<file path="src/rtl/frame_sequencer_pkg.sv">
// Shared constants and state encoding for the double-buffered frame sequencer.
package frame_sequencer_pkg;

    localparam int         DEF_PX_WIDTH  = 160;
    localparam int         DEF_PX_HEIGHT = 120;
    localparam int         DEF_ADDR_W    = 16;
    localparam logic [2:0] DEF_BG_CODE   = 3'b000;
    localparam int         DEF_TIMEOUT   = 200000;

    typedef enum logic [2:0] {
        FS_IDLE    = 3'd0,
        FS_CLEAR   = 3'd1,
        FS_START   = 3'd2,
        FS_DRAW    = 3'd3,
        FS_WAIT_VB = 3'd4,
        FS_SWAP    = 3'd5
    } fs_state_t;

endpackage

</file>
<file path="src/rtl/frame_sequencer_vsync_edge.sv">
// Brings the asynchronous active-low vsync into the clk domain and flags the start
// of vertical blank as a one-cycle pulse on the synchronised falling edge.
module vsync_edge (
    input  logic clk,
    input  logic clr,
    input  logic vsync,
    output logic vblank_start
);

    // Two synchroniser stages plus one history stage for the edge compare
    logic [2:0] sync_r;

    // Shift vsync through the synchroniser chain
    always_ff @(posedge clk or posedge clr) begin
        if (clr) begin
            sync_r <= 3'b000;
        end else begin
            sync_r <= {sync_r[1:0], vsync};
        end
    end

    // Resetting to 0 means the first idle-high vsync is seen as a rise, never a fall
    assign vblank_start = sync_r[2] & ~sync_r[1];

endmodule

</file>
<file path="src/rtl/frame_sequencer.sv">
// Per-frame sequencer: clears the back buffer, starts the renderer, waits for it,
// then swaps front/back banks on the next vertical blank.
module frame_sequencer
    import frame_sequencer_pkg::*;
#(
    parameter int         PX_WIDTH  = DEF_PX_WIDTH,
    parameter int         PX_HEIGHT = DEF_PX_HEIGHT,
    parameter int         ADDR_W    = DEF_ADDR_W,
    parameter logic [2:0] BG_CODE   = DEF_BG_CODE,
    parameter int         TIMEOUT   = DEF_TIMEOUT
) (
    input  logic              clk,
    input  logic              clr,
    input  logic              frame_tick,
    input  logic              vsync,
    input  logic              render_done,
    output logic              render_start,
    output logic              clr_we,
    output logic [ADDR_W-1:0] clr_addr,
    output logic [2:0]        clr_data,
    output logic              front_sel,
    output logic              busy,
    output logic [15:0]       frame_cnt,
    output logic              overrun,
    output logic              render_err
);

    localparam int                NPIX      = PX_WIDTH * PX_HEIGHT;
    localparam logic [ADDR_W-1:0] LAST_ADDR = ADDR_W'(NPIX - 1);
    localparam int                TO_W      = (TIMEOUT > 1) ? $clog2(TIMEOUT) : 1;
    localparam logic [TO_W-1:0]   TO_LAST   = TO_W'(TIMEOUT - 1);

    fs_state_t         state_r;
    fs_state_t         state_s;
    logic              vblank_start_s;
    logic              consume_s;
    logic              pending_r;
    logic [ADDR_W-1:0] clr_addr_r;
    logic [TO_W-1:0]   to_cnt_r;
    logic              clr_we_r;
    logic              render_start_r;
    logic              busy_r;
    logic              front_sel_r;
    logic [15:0]       frame_cnt_r;
    logic              overrun_r;
    logic              render_err_r;

    vsync_edge u_vsync_edge (
        .clk          (clk),
        .clr          (clr),
        .vsync        (vsync),
        .vblank_start (vblank_start_s)
    );

    assign consume_s = (state_r == FS_IDLE) && pending_r;

    // Next-state decode
    always_comb begin
        state_s = state_r;
        case (state_r)
            FS_IDLE: begin
                if (pending_r) state_s = FS_CLEAR;
                else           state_s = FS_IDLE;
            end
            FS_CLEAR: begin
                if (clr_addr_r == LAST_ADDR) state_s = FS_START;
                else                         state_s = FS_CLEAR;
            end
            FS_START: state_s = FS_DRAW;
            FS_DRAW: begin
                if (render_done || (to_cnt_r == TO_LAST)) state_s = FS_WAIT_VB;
                else                                      state_s = FS_DRAW;
            end
            FS_WAIT_VB: begin
                if (vblank_start_s) state_s = FS_SWAP;
                else                state_s = FS_WAIT_VB;
            end
            FS_SWAP: state_s = FS_IDLE;
            default: state_s = FS_IDLE;
        endcase
    end

    // State register and per-state outputs, registered from the next state
    always_ff @(posedge clk or posedge clr) begin
        if (clr) begin
            state_r        <= FS_IDLE;
            clr_we_r       <= 1'b0;
            render_start_r <= 1'b0;
            busy_r         <= 1'b0;
        end else begin
            state_r        <= state_s;
            clr_we_r       <= (state_s == FS_CLEAR);
            render_start_r <= (state_s == FS_START);
            busy_r         <= (state_s != FS_IDLE);
        end
    end

    // Clear address, render timeout counter and the sticky timeout flag
    always_ff @(posedge clk or posedge clr) begin
        if (clr) begin
            clr_addr_r   <= '0;
            to_cnt_r     <= '0;
            render_err_r <= 1'b0;
        end else begin
            if (state_r == FS_IDLE) begin
                clr_addr_r <= '0;
            end else if ((state_r == FS_CLEAR) && (clr_addr_r != LAST_ADDR)) begin
                clr_addr_r <= clr_addr_r + ADDR_W'(1);
            end
            if (state_r == FS_START) begin
                to_cnt_r <= '0;
            end else if (state_r == FS_DRAW) begin
                to_cnt_r <= to_cnt_r + TO_W'(1);
            end
            if ((state_r == FS_DRAW) && !render_done && (to_cnt_r == TO_LAST)) begin
                render_err_r <= 1'b1;
            end
        end
    end

    // Bank swap and completed-frame count, updated as SWAP is entered
    always_ff @(posedge clk or posedge clr) begin
        if (clr) begin
            front_sel_r <= 1'b0;
            frame_cnt_r <= 16'd0;
        end else if (state_s == FS_SWAP) begin
            front_sel_r <= ~front_sel_r;
            frame_cnt_r <= frame_cnt_r + 16'd1;
        end
    end

    // One-deep tick request; a tick arriving while one is still queued is lost
    always_ff @(posedge clk or posedge clr) begin
        if (clr) begin
            pending_r <= 1'b0;
            overrun_r <= 1'b0;
        end else if (frame_tick) begin
            pending_r <= 1'b1;
            if (pending_r && !consume_s) overrun_r <= 1'b1;
        end else if (consume_s) begin
            pending_r <= 1'b0;
        end
    end

    assign render_start = render_start_r;
    assign clr_we       = clr_we_r;
    assign clr_addr     = clr_addr_r;
    assign clr_data     = BG_CODE;
    assign front_sel    = front_sel_r;
    assign busy         = busy_r;
    assign frame_cnt    = frame_cnt_r;
    assign overrun      = overrun_r;
    assign render_err   = render_err_r;

endmodule

</file>
<file path="config.mk">
export PLATFORM = asap7
export DESIGN_NAME = frame_sequencer
export DESIGN_NICKNAME = d
export VERILOG_FILES = /design/src/rtl/frame_sequencer_pkg.sv /design/src/rtl/frame_sequencer_vsync_edge.sv /design/src/rtl/frame_sequencer.sv
export SDC_FILE = /design/constraint.sdc
export NUM_CORES = 1
export LEC_CHECK = 0
export ABC_AREA = 0
export BUFFER_PORTS_ARGS = -buffer_cell BUFx2_ASAP7_75t_R
export CAP_MARGIN = 20
export CELL_PAD_IN_SITES_DETAIL_PLACEMENT = 1
export CELL_PAD_IN_SITES_GLOBAL_PLACEMENT = 2
export CORE_UTILIZATION = 41
export CORNER = WC
export CTS_BUF_LIST = BUFx8_ASAP7_75t_R
export DETAILED_ROUTE_END_ITERATION = 10
export PLACE_DENSITY_LB_ADDON = 0.05
export SYNTH_ARGS = -nofsm -noshare
export SYNTH_HDL_FRONTEND = slang
export SYNTH_SLANG_ARGS = --single-unit
export TNS_END_PERCENT = 1
</file>
<file path="constraint.sdc">
# times in ps, capacitances in fF
create_clock -name clk -period 630 [get_ports clk]
set_input_delay 63 -clock clk [delete_from_list [all_inputs] [get_ports clk]]
set_output_delay 63 -clock clk [all_outputs]
set_load 1 [all_outputs]
</file>
---- Word-level counts from Yosys, hierarchy flattened ----
Index checks and enable logic that the tools add are counted.
operators by class
  equality and inequality tests ........... 10
  add/sub/neg operators ................... 3
  reduce and logical (&&, ||, !) cells .... 14
  bitwise operators ....................... 3
  multiplexer cells ....................... 11
operators with widths
  kind                                                                       count
  18-bit 2-to-1 mux                                                          2
  16-bit by 1-bit adder with 16-bit output, second input constant            2
  16-bit 2-to-1 mux                                                          2
  18-bit by 1-bit adder with 18-bit output, second input constant            1
  18-bit == test, second input constant                                      1
  16-bit by 15-bit == test with 1-bit output, second input constant          1
  16-bit by 15-bit inequality test with 1-bit output, second input constant  1
  3-bit one-hot mux with 5 select lines                                      1
  3-bit by 2-bit == test with 1-bit output, second input constant            3
  3-bit by 1-bit == test with 1-bit output, second input constant            2
  3-bit == test, second input constant                                       2
  2-bit nonzero test                                                         3
  1-bit logical AND                                                          5
  1-bit 2-to-1 mux                                                           4
  3-bit logical NOT                                                          1
  3-bit 2-to-1 mux                                                           1
  3-bit nonzero test                                                         1
  1-bit logical NOT                                                          2
  2-bit 2-to-1 mux                                                           1
  1-bit NOT                                                                  2
  2-bit AND reduction                                                        1
  1-bit AND                                                                  1
  1-bit logical OR                                                           1
storage, ports and cells
  flip-flop bits (word level) ............. 63

---- Logic depth before layout (Yosys ltp) ----
Gate-level depths: netlist of run 1.
  depth in word-level cells ............... 5
  gate-level depth with buffers ........... 7

---- Hierarchy ----
A second synthesis of run 1 with hierarchy kept.
unflattened totals
  cell total of the unflattened synthesis .. 323
  area, all modules ....................... 47.560 µm²
modules (own cells, without submodules)
  module           instances  sequential area each (µm²)  cells each  area an instance (µm²)
  frame_sequencer  1          22.745                      315         46.058
  vsync_edge       1          1.137                       8           1.502

---- Worst setup path before layout of run 1 ----
Ideal clock, no wire load.
  kind .................................... register to register
  start point ............................. register to_cnt_r[0]
  end point ............................... register to_cnt_r[9]
  stages on the path, launching flop included .. 6
  library setup time ...................... 33.9 ps
  path buffers ............................ 0
  path slack .............................. 145.8 ps
  data arrival time ....................... 450.3 ps
  required time ........................... 596.1 ps
  period minus slack after synthesis ...... 484.2 ps
  cells stage by stage .................... DFFASRHQNx1 OR4x1 OR5x1 OR4x1 XOR2x2 AND2x2
between the ends
  word-level cells in the longest chain between the ends .. 3
RTL lines
  item                                      line                    RTL
  start: declaration                        frame_sequencer.sv:39   logic [TO_W-1:0] to_cnt_r;
  start signal: assignment                  frame_sequencer.sv:113  to_cnt_r <= to_cnt_r + TO_W'(1);
  18-bit by 1-bit adder with 18-bit output  frame_sequencer.sv:113
  18-bit 2-to-1 mux                         frame_sequencer.sv:112  end else if (state_r == FS_DRAW) begin
  18-bit 2-to-1 mux                         frame_sequencer.sv:110  if (state_r == FS_START) begin
Every way passes these cells. The select of a mux whose other input is x is not followed.
A chain may end at the register's enable or synchronous reset.

---- Worst setup path after layout of run 1 ----
  start point ............................. register state_r[1]
  end point ............................... register frame_cnt_r[14], in the netlist frame_cnt[14]
between the ends
  word-level cells in the longest chain between the ends .. 3
  elaborated cells on any way between the ends .. 7
  classes of those cells .................. 5 x eq/ne; 1 x mux; 1 x reduce/logical
RTL lines
  item                                         line                    RTL
  start: declaration                           frame_sequencer.sv:33   fs_state_t state_r;
  start signal: assignment                     frame_sequencer.sv:91   state_r <= state_s;
  3-bit == test, or another cell as far along  frame_sequencer.sv:60   case (state_r)
  3-bit one-hot mux with 5 select lines *      frame_sequencer.sv:60
  3-bit == test *                              frame_sequencer.sv:126  end else if (state_s == FS_SWAP) begin
  end signal: assignment                       frame_sequencer.sv:128  frame_cnt_r <= frame_cnt_r + 16'd1;
  end: declaration                             frame_sequencer.sv:44   logic [15:0] frame_cnt_r;
Mark *: on every way between the ends. The rest lies on a longest branch, timed or not.

==> flow_summary.yaml, run 1 <==
sta:
  layout_min_cycle_time_ps: 529
  setup_violations: 0
  timing.final.crit_share: 0.840
  maxSlewViolCount: 0
  hold_viol_final: 0
  relSlewSlack: 0.323
  tns_ps: 0
  rsz0062_at_grt: "no"
  clock-skew-final_ps: 4.63
  fmax_mhz: 1890
  worstMarginPinSlew_ps: 217
power:
  irDropWorstVdd_uv: 1880
  switching_share: 0.314
  pwr-share-seq: 0.405
  p_int_uw: 120
  p_per_area_mw_per_mm2: 3090
  power.switching_uw: 55.1
  pwr-share-clk: 0.416
  p_leak_uw: 0.605
  pwr-share-comb: 0.179
clock_network:
  cts_tree: "done"
  root_buffer: "BUFx8"
  cts.path.max_buffers: 2
  worstSkewPairLatency_ps: 75
  postCtsSetupRepairBufs: 0
  clk_pin_slew_ps: 21
  numCtsBuffers: 9
  numClockSinks: 63
  h-tree-depth: 3
logic_synthesis:
  ys_seq_elements: 63
  syn_inst: 323
  synth-xor-area-share: 0.0677
  netlist-cell-type-count: 31
  synth_comb_area_leader: "simple AND/OR/NAND/NOR gates"
  yosys.area_share.simple: 0.224
  seq_area_frac_synth: 0.497
  synth-compound-area-share: 0.133
  syn_area_um2: 48.0
  ys_warn_count: 1
  synthAdderAreaFrac: 0
  syn_avg_cell_area_um2: 0.149
finish:
  final_nets: 429
  utilization: 0.502
  drive_gt1_frac: 0.276
  syn_to_final_growth_pct: 18.4
  n_fill_cell: 774
  antenna_cells: 0
  stdcell_count: 506
  final_cell_area_um2: 56.8
flow_run:
  maxCapViolCount: 0
die:
  die_w_um: 12.8
  die_y_um: 12.8
  dieArea_um2: 164
  io_pins: 46
  core_area_um2: 113
  fp-row-count: 39
  initial_core_util: 0.424
placement:
  dp.cells: 490
  place.gp.congestion: 0.532
  place_area_um2: 54.8
  port_buffers: 42
  dp_hpwl_um: 655
route:
  vias_per_cell: 6.42
  totalWireLength_um: 887
  wl_per_cell_um: 1.75
  vias: 3246
  first_pass_iters: 2
  drc_errors: 0
  final_antenna_net_count: 0
  drt_first_iter_violations: 67
worst_setup_path:
  cp_num_buf_inv: 0
  crit_top_cell: "OR5x1"
  cpPeakStageDelay_ps: 133
  critPathLaunchType: "flop"
  required_ps: 673
  crit_chain: "NAND2x2, OR5x1, OR5x1, OR4x1, XNOR2x2"
  worstPathArrival_ps: 572
  cpMaxStageDelayCell: "DFFASRHQNx1"
  end_kind: "flop"
  worst-setup-path-type: "flop to flop"
  cpLargestDelayFamily: "simple AND/OR/NAND/NOR gates"
  worst-path-max-fanout: 9
worst_hold_path:
  hp-class: "input port to flop"
global_routing:
  grt_usage: 0.0695
  grt_pass1_wl_um: 1480
  grt_pass1_vias: 3124
  grt_max_degree: 48
  overflow: 0
status:
  outcome: "completed"
what timing repair did:
item	4_1_cts	5_1_grt
endpoints found under the hold margin	1	0
gates resized for setup	0	0
hold buffers	1	0
power by group through the flow:
stage	clock [uW]	sequential (uW)	combinational (uW)
6_report	73.1	71.0	31.4
4_1_cts	74.6	71.1	31.7
3_5_place_dp	0	72.3	31.6
5_1_grt	77.8	71.5	33.6
3_3_place_gp	0	72.3	31.3
2_1_floorplan	0	71.4	26.2
through the flow:
stage	power, uW	hold WS, ps	setup WS, ps
finish	176	15.6	101
global route	183	12.9	84.8
CTS	177	13.9	103
detailed placement	104	69.0	105
global placement	104	68.4	109
floorplan	97.7	44.1	146
flip-flops by register name, summed over array words and instances, names as in the netlist:
register,cells
u_vsync_edge.sync_r,3
render_err,1
state_r,3
overrun,1
pending_r,1
render_start,1
clr_we,1
frame_cnt,16
busy,1
front_sel,1
clr_addr,16
to_cnt_r,18
worst paths after layout:
| kind | from | endpoint | slack, ps | cells past startpoint |
|---|---|---|---|---|
| min | vsync | u_vsync_edge.sync_r[0]$_DFF_PP0_ | 16 | 2 |
| min reg2reg | u_vsync_edge.sync_r[0]$_DFF_PP0_ | u_vsync_edge.sync_r[1]$_DFF_PP0_ | 65 | 1 |
| max reg2reg | state_r[1]$_DFF_PP0_ | frame_cnt[14]$_DFFE_PP0P_ | 101 | 5 |
| max in group asynchronous | clr | u_vsync_edge.sync_r[0]$_DFF_PP0_ | 423 | 3 |
| max | state_r[1]$_DFF_PP0_ | frame_cnt[14]$_DFFE_PP0P_ | 101 | 5 |
| min in group asynchronous | clr | frame_cnt[11]$_DFFE_PP0P_ | 43 | 2 |
final cells by class:
cell class	instances	area [um^2]	share of cell area
sequential	63	23.9	0.420
multi-input combinational	190	20.4	0.359
timing repair buffer	46	3.35	0.0590
tie	66	2.89	0.0508
tap	78	2.27	0.0400
inverter	48	2.13	0.0375
clock buffer	9	1.57	0.0277
clock inverter	6	0.350	0.00616
worst register-to-register path, stage delays in order (launching register included):
cell	delay [ps]
DFFASRHQNx1	133
NAND2x2	37
OR5x1	100
OR5x1	114
OR4x1	71
XNOR2x2	45
kinds of logic (layout without fill, tap and decap cells):
group,count (synthesis),count (layout)
DFF,63,63
buffers and inverters,68,109
xor gates and xnor gates,20,20
other,2,66
and+or+nand+nor,115,115
AOI/OAI and AO/OA,55,55
cell usage in the layout, fill, tap and decap left out, types with 10 or more instances in the layout:
master / netlist / final
OR4x1: 15 / 15
OR5x1: 10 / 10
AND2x2: 13 / 13
BUFx2: 17 / 46
TIEHIx1: 1 / 63
AO21x1: 14 / 14
INVx1: 48 / 48
XNOR2x2: 13 / 13
OAI21x1: 19 / 19
OR3x1: 25 / 25
OR2x2: 11 / 11
AND3x1: 18 / 18
DFFASRHQNx1: 63 / 63
cells in the mapped netlist:
library cell  number  area (um^2)
AND2x2            13         1.14
AND3x1            18         1.57
AND4x1             3        0.306
AND5x1             2        0.233
AO21x1            14         1.22
AO31x2             2        0.467
AO32x1             1        0.117
AOI211x1           2        0.350
AOI21x1            3        0.350
BUFx2             17         1.24
BUFx3              2        0.175
BUFx6f             1        0.146
DFFASRHQNx1       63         23.9
INVx1             48         2.10
NAND2x1            8        0.700
NAND2x2            1        0.146
NOR2x1             9        0.787
OA211x2            6        0.700
OA21x2             6        0.612
OA31x2             1        0.219
OAI21x1           19         2.22
OAI22x1            1        0.146
OR2x2             11        0.962
OR3x1             25         2.19
OR4x1             15         1.53
OR5x1             10         1.17
TIEHIx1            1       0.0437
TIELOx1            1       0.0437
XNOR2x1            3        0.525
XNOR2x2           13         2.08
XOR2x2             4        0.642
metal layers:
| metal | vias up | wire length, um | track usage |
|---|---|---|---|
| M1 | 1217 | - | - |
| M2 | 1856 | 374 | 0.162 |
| M3 | 138 | 426 | 0.134 |
| M4 | 35 | 59 | 0.0221 |
| M5 | 0 | 26 | 0.0246 |
| M6 | 0 | 0 | 0 |
| M7 | - | 0 | 0 |
Note: power is estimated with default switching activity, not from simulation.
==> run 2, diff against run 1 <==
Settings changed: ABC_AREA 0 to 1.
Clock period 630 ps to 520 ps, I/O delays scaled along.
==> run 2 against run 1 <==
Via count up 9.5%. Flip-flop and latch count unchanged. Highest routed layer unchanged. Synthesized area increased by 13%. Core utilization shrank 0.62 points. Largest cell class is now multi-input combinational cells.
==> flow_summary.yaml, run 2 <==
sta:
  maxSlewViolCount: 0
  timing.final.crit_share: 0.904
  hold_viol_final: 0
  setup_violations: 0
  layout_min_cycle_time_ps: 470
  rsz0062_at_grt: "no"
  tns_ps: 0
  relSlewSlack: 0.344
  fmax_mhz: 2130
  clock-skew-final_ps: 4.00
  timing.hold.ws_ps: 3.74
  worstMarginPinSlew_ps: 210
worst_setup_path:
  cp_num_buf_inv: 2
  worstPathArrival_ps: 514
  cpPeakStageDelay_ps: 110
  required_ps: 564
  reg2reg_slack_ps: 50
  rr_startpoint: "state_r[0]$_DFF_PP0_"
  worst-setup-path-type: "flop to flop"
  cpMaxStageDelayCell: "DFFASRHQNx1"
  r2r_end: "busy$_DFF_PP0_"
  critPathLaunchType: "flop"
  reg2reg_depth: 6
  crit_top_cell: "INVx1"
  setup.worst_path.start: "state_r[0]$_DFF_PP0_"
  cp.depth: 6
  worst-path-max-fanout: 11
  cpLargestDelayFamily: "simple AND/OR/NAND/NOR gates"
  crit_chain: "INVx1, AND3x1, INVx1, AOI21x1, NOR3x1, NAND3x1"
  end_kind: "flop"
route:
  vias: 3555
  totalWireLength_um: 989
  vias_per_cell: 5.95
  route.m3.wl_um: 484
  drc_errors: 0
  wl_m2_um: 418
  final_antenna_net_count: 0
  wl_m4_um: 51
  first_pass_iters: 3
  drt_first_iter_violations: 33
  wl_per_cell_um: 1.66
global_routing:
  grt_max_degree: 46
  grt_pass1_wl_um: 1630
  grt_pass1_vias: 3500
  grt_usage: 0.0714
  overflow: 0
worst_hold_path:
  hold_start: "frame_tick"
  hp-class: "input port to flop"
  min_to: "pending_r$_DFFE_PP0P_"
  worstHoldPathCells: 2
placement:
  port_buffers: 42
  place.gp.congestion: 0.533
  dp_hpwl_um: 774
  dp.cells: 579
finish:
  drive_gt1_frac: 0.251
  regMostFlops: "to_cnt_r"
  final_nets: 513
  layout_commonest_cell: "INVx1"
  antenna_cells: 0
  multi_input_area_um2: 25.7
  seqCellArea_um2: 23.9
  utilization: 0.496
  syn_to_final_growth_pct: 18.7
  largest_reg_flops: 18
  n_fill_cell: 903
  mostFrequentLayoutCells: "INVx1, DFFASRHQNx1, TIEHIx1"
  stdcell_count: 597
logic_synthesis:
  syn_avg_cell_area_um2: 0.137
  seq_area_frac_synth: 0.440
  synthArstFlopShare: 1.00
  synth_area_leader_cell: "DFFASRHQNx1"
  synth_area_leaders: "DFFASRHQNx1, NOR2x1, INVx1, NAND2x1, AND3x1"
  dominantRegCellSynth: "DFFASRHQNx1"
  synth_top_cell_area_share: 0.440
  syn_inst: 395
  ys_warn_count: 1
  ys_seq_elements: 63
  syn_area_um2: 54.3
  synth_common_cells: "INVx1, DFFASRHQNx1, NOR2x1"
  synth.most_common_cell: "INVx1"
  netlist-cell-type-count: 32
clock_network:
  clk_pin_slew_ps: 22
  cts.path.max_buffers: 2
  cts-resized-gates: 0
  worstSkewPairLatency_ps: 75
  numCtsBuffers: 9
  h-tree-depth: 3
  root_buffer: "BUFx8"
  numClockSinks: 63
  cts_tree: "done"
power:
  irDropWorstVdd_uv: 2250
  p_leak_uw: 0.692
  p_per_area_mw_per_mm2: 4210
die:
  core_area_um2: 130
  die_w_um: 13.5
  die_y_um: 13.5
  io_pins: 46
  initial_core_util: 0.418
  fp-row-count: 42
  dieArea_um2: 182
status:
  outcome: "completed"
flow_run:
  maxCapViolCount: 0
[run 2: layer usage]
layer / part of all wire / global-route usage / up-vias
M3: 0.49 / 0.145 / 103
M4: 0.052 / 0.0197 / 34
M5: 0.033 / 0.0291 / 0
M1: - / - / 1395
M6: 0 / 0 / 0
M2: 0.42 / 0.156 / 2023
M7: 0 / 0 / -
[run 2: logic make-up (layout without fill, tap and decap cells)]
kind of cell	count (synthesis)	in the layout	synth area share
other cells	2	66	0.00161
simple gates	160	160	0.296
flops	63	63	0.440
xor+xnor	14	14	0.0414
compound gates	66	66	0.136
buf+inv	90	144	0.0844
[run 2: area by class of cell]
cell class              instances  share of cell area
multi-input cells             240               0.399
flip-flops and latches         63               0.371
repair buffers                 50              0.0580
inverters                      78              0.0552
tie cells                      66              0.0448
well taps                      84              0.0380
clock buffers                  10              0.0272
clock inverters                 6             0.00679
[run 2: repair_timing]
action / in CTS / in global routing
hold buffers: 2 / 0
setup buffers: 0 / 0
hold endpoints to repair: 1 / 0
[run 2: report_power, final]
group	switching [uW]	internal, uW	leakage, uW
registers	10.8	88.6	0.126
clock network	44.0	54.4	0.0394
logic	40.8	31.7	0.527
total	95.6	175	0.692
[run 2: worst max-delay path by stage]
stage,endpoint,slack [ps]
2_1_floorplan,clr_addr[6]$_DFFE_PP0P_,120
3_5_place_dp,busy$_DFF_PP0_,47
4_1_cts,busy$_DFF_PP0_,45
6_report,busy$_DFF_PP0_,50
3_3_place_gp,busy$_DFF_PP0_,56
5_1_grt,busy$_DFF_PP0_,26
[run 2: worst reg2reg max path: cells and delay by family (launching register included)]
kind | cells | stage delay [ps]
AND/OR/NAND/NOR | 3 | 177
AO/OA/AOI/OAI | 1 | 85
buffers and inverters | 2 | 67
flip-flops | 1 | 110
[run 2: stage by stage]
| stage | total power, uW | area [um^2] | setup WS, ps |
|---|---|---|---|
| floorplan | 160 | 57.1 | 120 |
| global placement | 175 | 62.1 | 55.7 |
| detailed placement | 175 | 62.1 | 46.6 |
| CTS | 275 | 64.4 | 44.6 |
| global route | 284 | 64.4 | 25.8 |
| finish | 271 | 64.4 | 49.8 |
==> run 3, diff against run 2 <==
Settings changed: REMOVE_ABC_BUFFERS set to 1.
==> run 3 against run 2 <==
Sequential power is essentially flat. Non-clock buffer count grew 1. Register-to-register slack gained 21 ps. Final area is essentially flat. Setup slack gained 21 ps. Critical path type unchanged. Largest cell class unchanged. Largest power group unchanged.
==> flow_summary.yaml, run 3 (synthesized netlist as in run 2, its figures left out) <==
finish:
  seqCellArea_um2: 23.9
  drive_gt1_frac: 0.251
  multi_input_area_um2: 25.7
  largest_reg_flops: 18
  n_fill_cell: 907
  syn_to_final_growth_pct: 18.8
  final_nets: 514
  utilization: 0.497
  antenna_cells: 0
  mostFrequentLayoutCells: "INVx1, DFFASRHQNx1, TIEHIx1"
  regMostFlops: "to_cnt_r"
  layout_commonest_cell: "INVx1"
sta:
  finalWorstSetupSlack_ps: 71.0
  clock-skew-final_ps: 3.96
  timing.hold.ws_ps: 4.43
  setup_violations: 0
  fmax_mhz: 2230
  maxSlewViolCount: 0
  layout_min_cycle_time_ps: 449
  timing.final.crit_share: 0.864
  tns_ps: 0
  hold_viol_final: 0
  relSlewSlack: 0.320
  rsz0062_at_grt: "no"
  worstMarginPinSlew_ps: 218
die:
  initial_core_util: 0.418
  die_y_um: 13.5
  core_area_um2: 130
  die_w_um: 13.5
  fp-row-count: 42
  dieArea_um2: 182
  io_pins: 46
worst_hold_path:
  hp-class: "input port to flop"
route:
  totalWireLength_um: 1030
  vias_per_cell: 5.89
  wl_per_cell_um: 1.73
  vias: 3525
  wl_m4_um: 48
  drc_errors: 0
  wl_m2_um: 434
  route.m3.wl_um: 516
  first_pass_iters: 4
  drt_first_iter_violations: 49
  final_antenna_net_count: 0
placement:
  dp_hpwl_um: 796
  pre_cts_ws_ps: 67.0
  place.gp.congestion: 0.539
  port_buffers: 42
worst_setup_path:
  required_ps: 560
  worst-path-max-fanout: 9
  end_kind: "flop"
  worstPathArrival_ps: 489
  worst-setup-path-type: "flop to flop"
  critPathLaunchType: "flop"
power:
  irDropWorstVdd_uv: 1880
  p_leak_uw: 0.693
  p_per_area_mw_per_mm2: 4240
  p_total_uw: 273
clock_network:
  cts_tree: "done"
  postCtsSetupRepairBufs: 0
  cts-resized-gates: 0
  root_buffer: "BUFx8"
  numClockSinks: 63
  h-tree-depth: 3
  ctsHoldBuffers: 1
  worstSkewPairLatency_ps: 75
  cts.path.max_buffers: 2
  clk_pin_slew_ps: 22
  numCtsBuffers: 9
global_routing:
  grt_max_degree: 47
  grt_usage: 0.0749
  overflow: 0
  grt_pass1_wl_um: 1700
  grt_pass1_vias: 3440
status:
  outcome: "completed"
flow_run:
  maxCapViolCount: 0
==> run 3: cell count changes in the layout (fill, tap and decap cells not counted), sizes merged <==
cell / before / now
BUF: 60 / 62
INV: 84 / 83
==> run 3: path summary, 6_finish.rpt <==
kind                                                    endpoint                        startpoint  slack, ps  cells after the start
max in group asynchronous               clr_addr[14]$_DFFE_PP0P_                               clr        344                      3
worst min register to register  u_vsync_edge.sync_r[1]$_DFF_PP0_  u_vsync_edge.sync_r[0]$_DFF_PP0_         69                      1
worst max-delay path                              busy$_DFF_PP0_           clr_addr[1]$_DFFE_PP0P_         71                      7
worst max register to register                    busy$_DFF_PP0_           clr_addr[1]$_DFFE_PP0P_         71                      7
worst min-delay path            u_vsync_edge.sync_r[0]$_DFF_PP0_                             vsync          4                      2
min in group asynchronous                clr_addr[6]$_DFFE_PP0P_                               clr         32                      2
==> run 3: layout make-up <==
cell class,count,area share
multi-input cells,240,0.399
clock inverters,5,0.00452
well taps,84,0.0380
repair buffers,51,0.0584
clock buffers,11,0.0299
flip-flops and latches,63,0.371
inverters,78,0.0552
tie cells,66,0.0448
==> run 3: metrics by stage <==
step	area [um^2]	std cells
after CTS	64.5	598
after floorplan	56.0	447
after global placement	62.2	581
after global routing	64.5	598
after detailed placement	62.2	581
final	64.5	598
==> run 3: worst max-delay path, cell delays in order, from the launching register on <==
cell and delay, ps:
DFFASRHQNx1 111, NOR2x2 37, NAND2x2 33, NOR2x2 30
AND2x4 38, AOI21x1 65, NOR3x1 60, NAND3x1 38
==> run 3: routing by layer <==
layer / vias up / global-route usage / part of all wire
M7: - / 0 / 0
M6: 0 / 0 / 0
M5: 0 / 0.0291 / 0.031
M4: 38 / 0.0223 / 0.047
M3: 98 / 0.149 / 0.50
M2: 1992 / 0.167 / 0.42
M1: 1397 / - / -
==> run 3: where the power goes <==
part | switching (uW) | internal, uW
Sequential | 11.8 | 88.6
Combinational | 40.7 | 31.4
Clock | 42.0 | 57.9
Total | 94.6 | 178
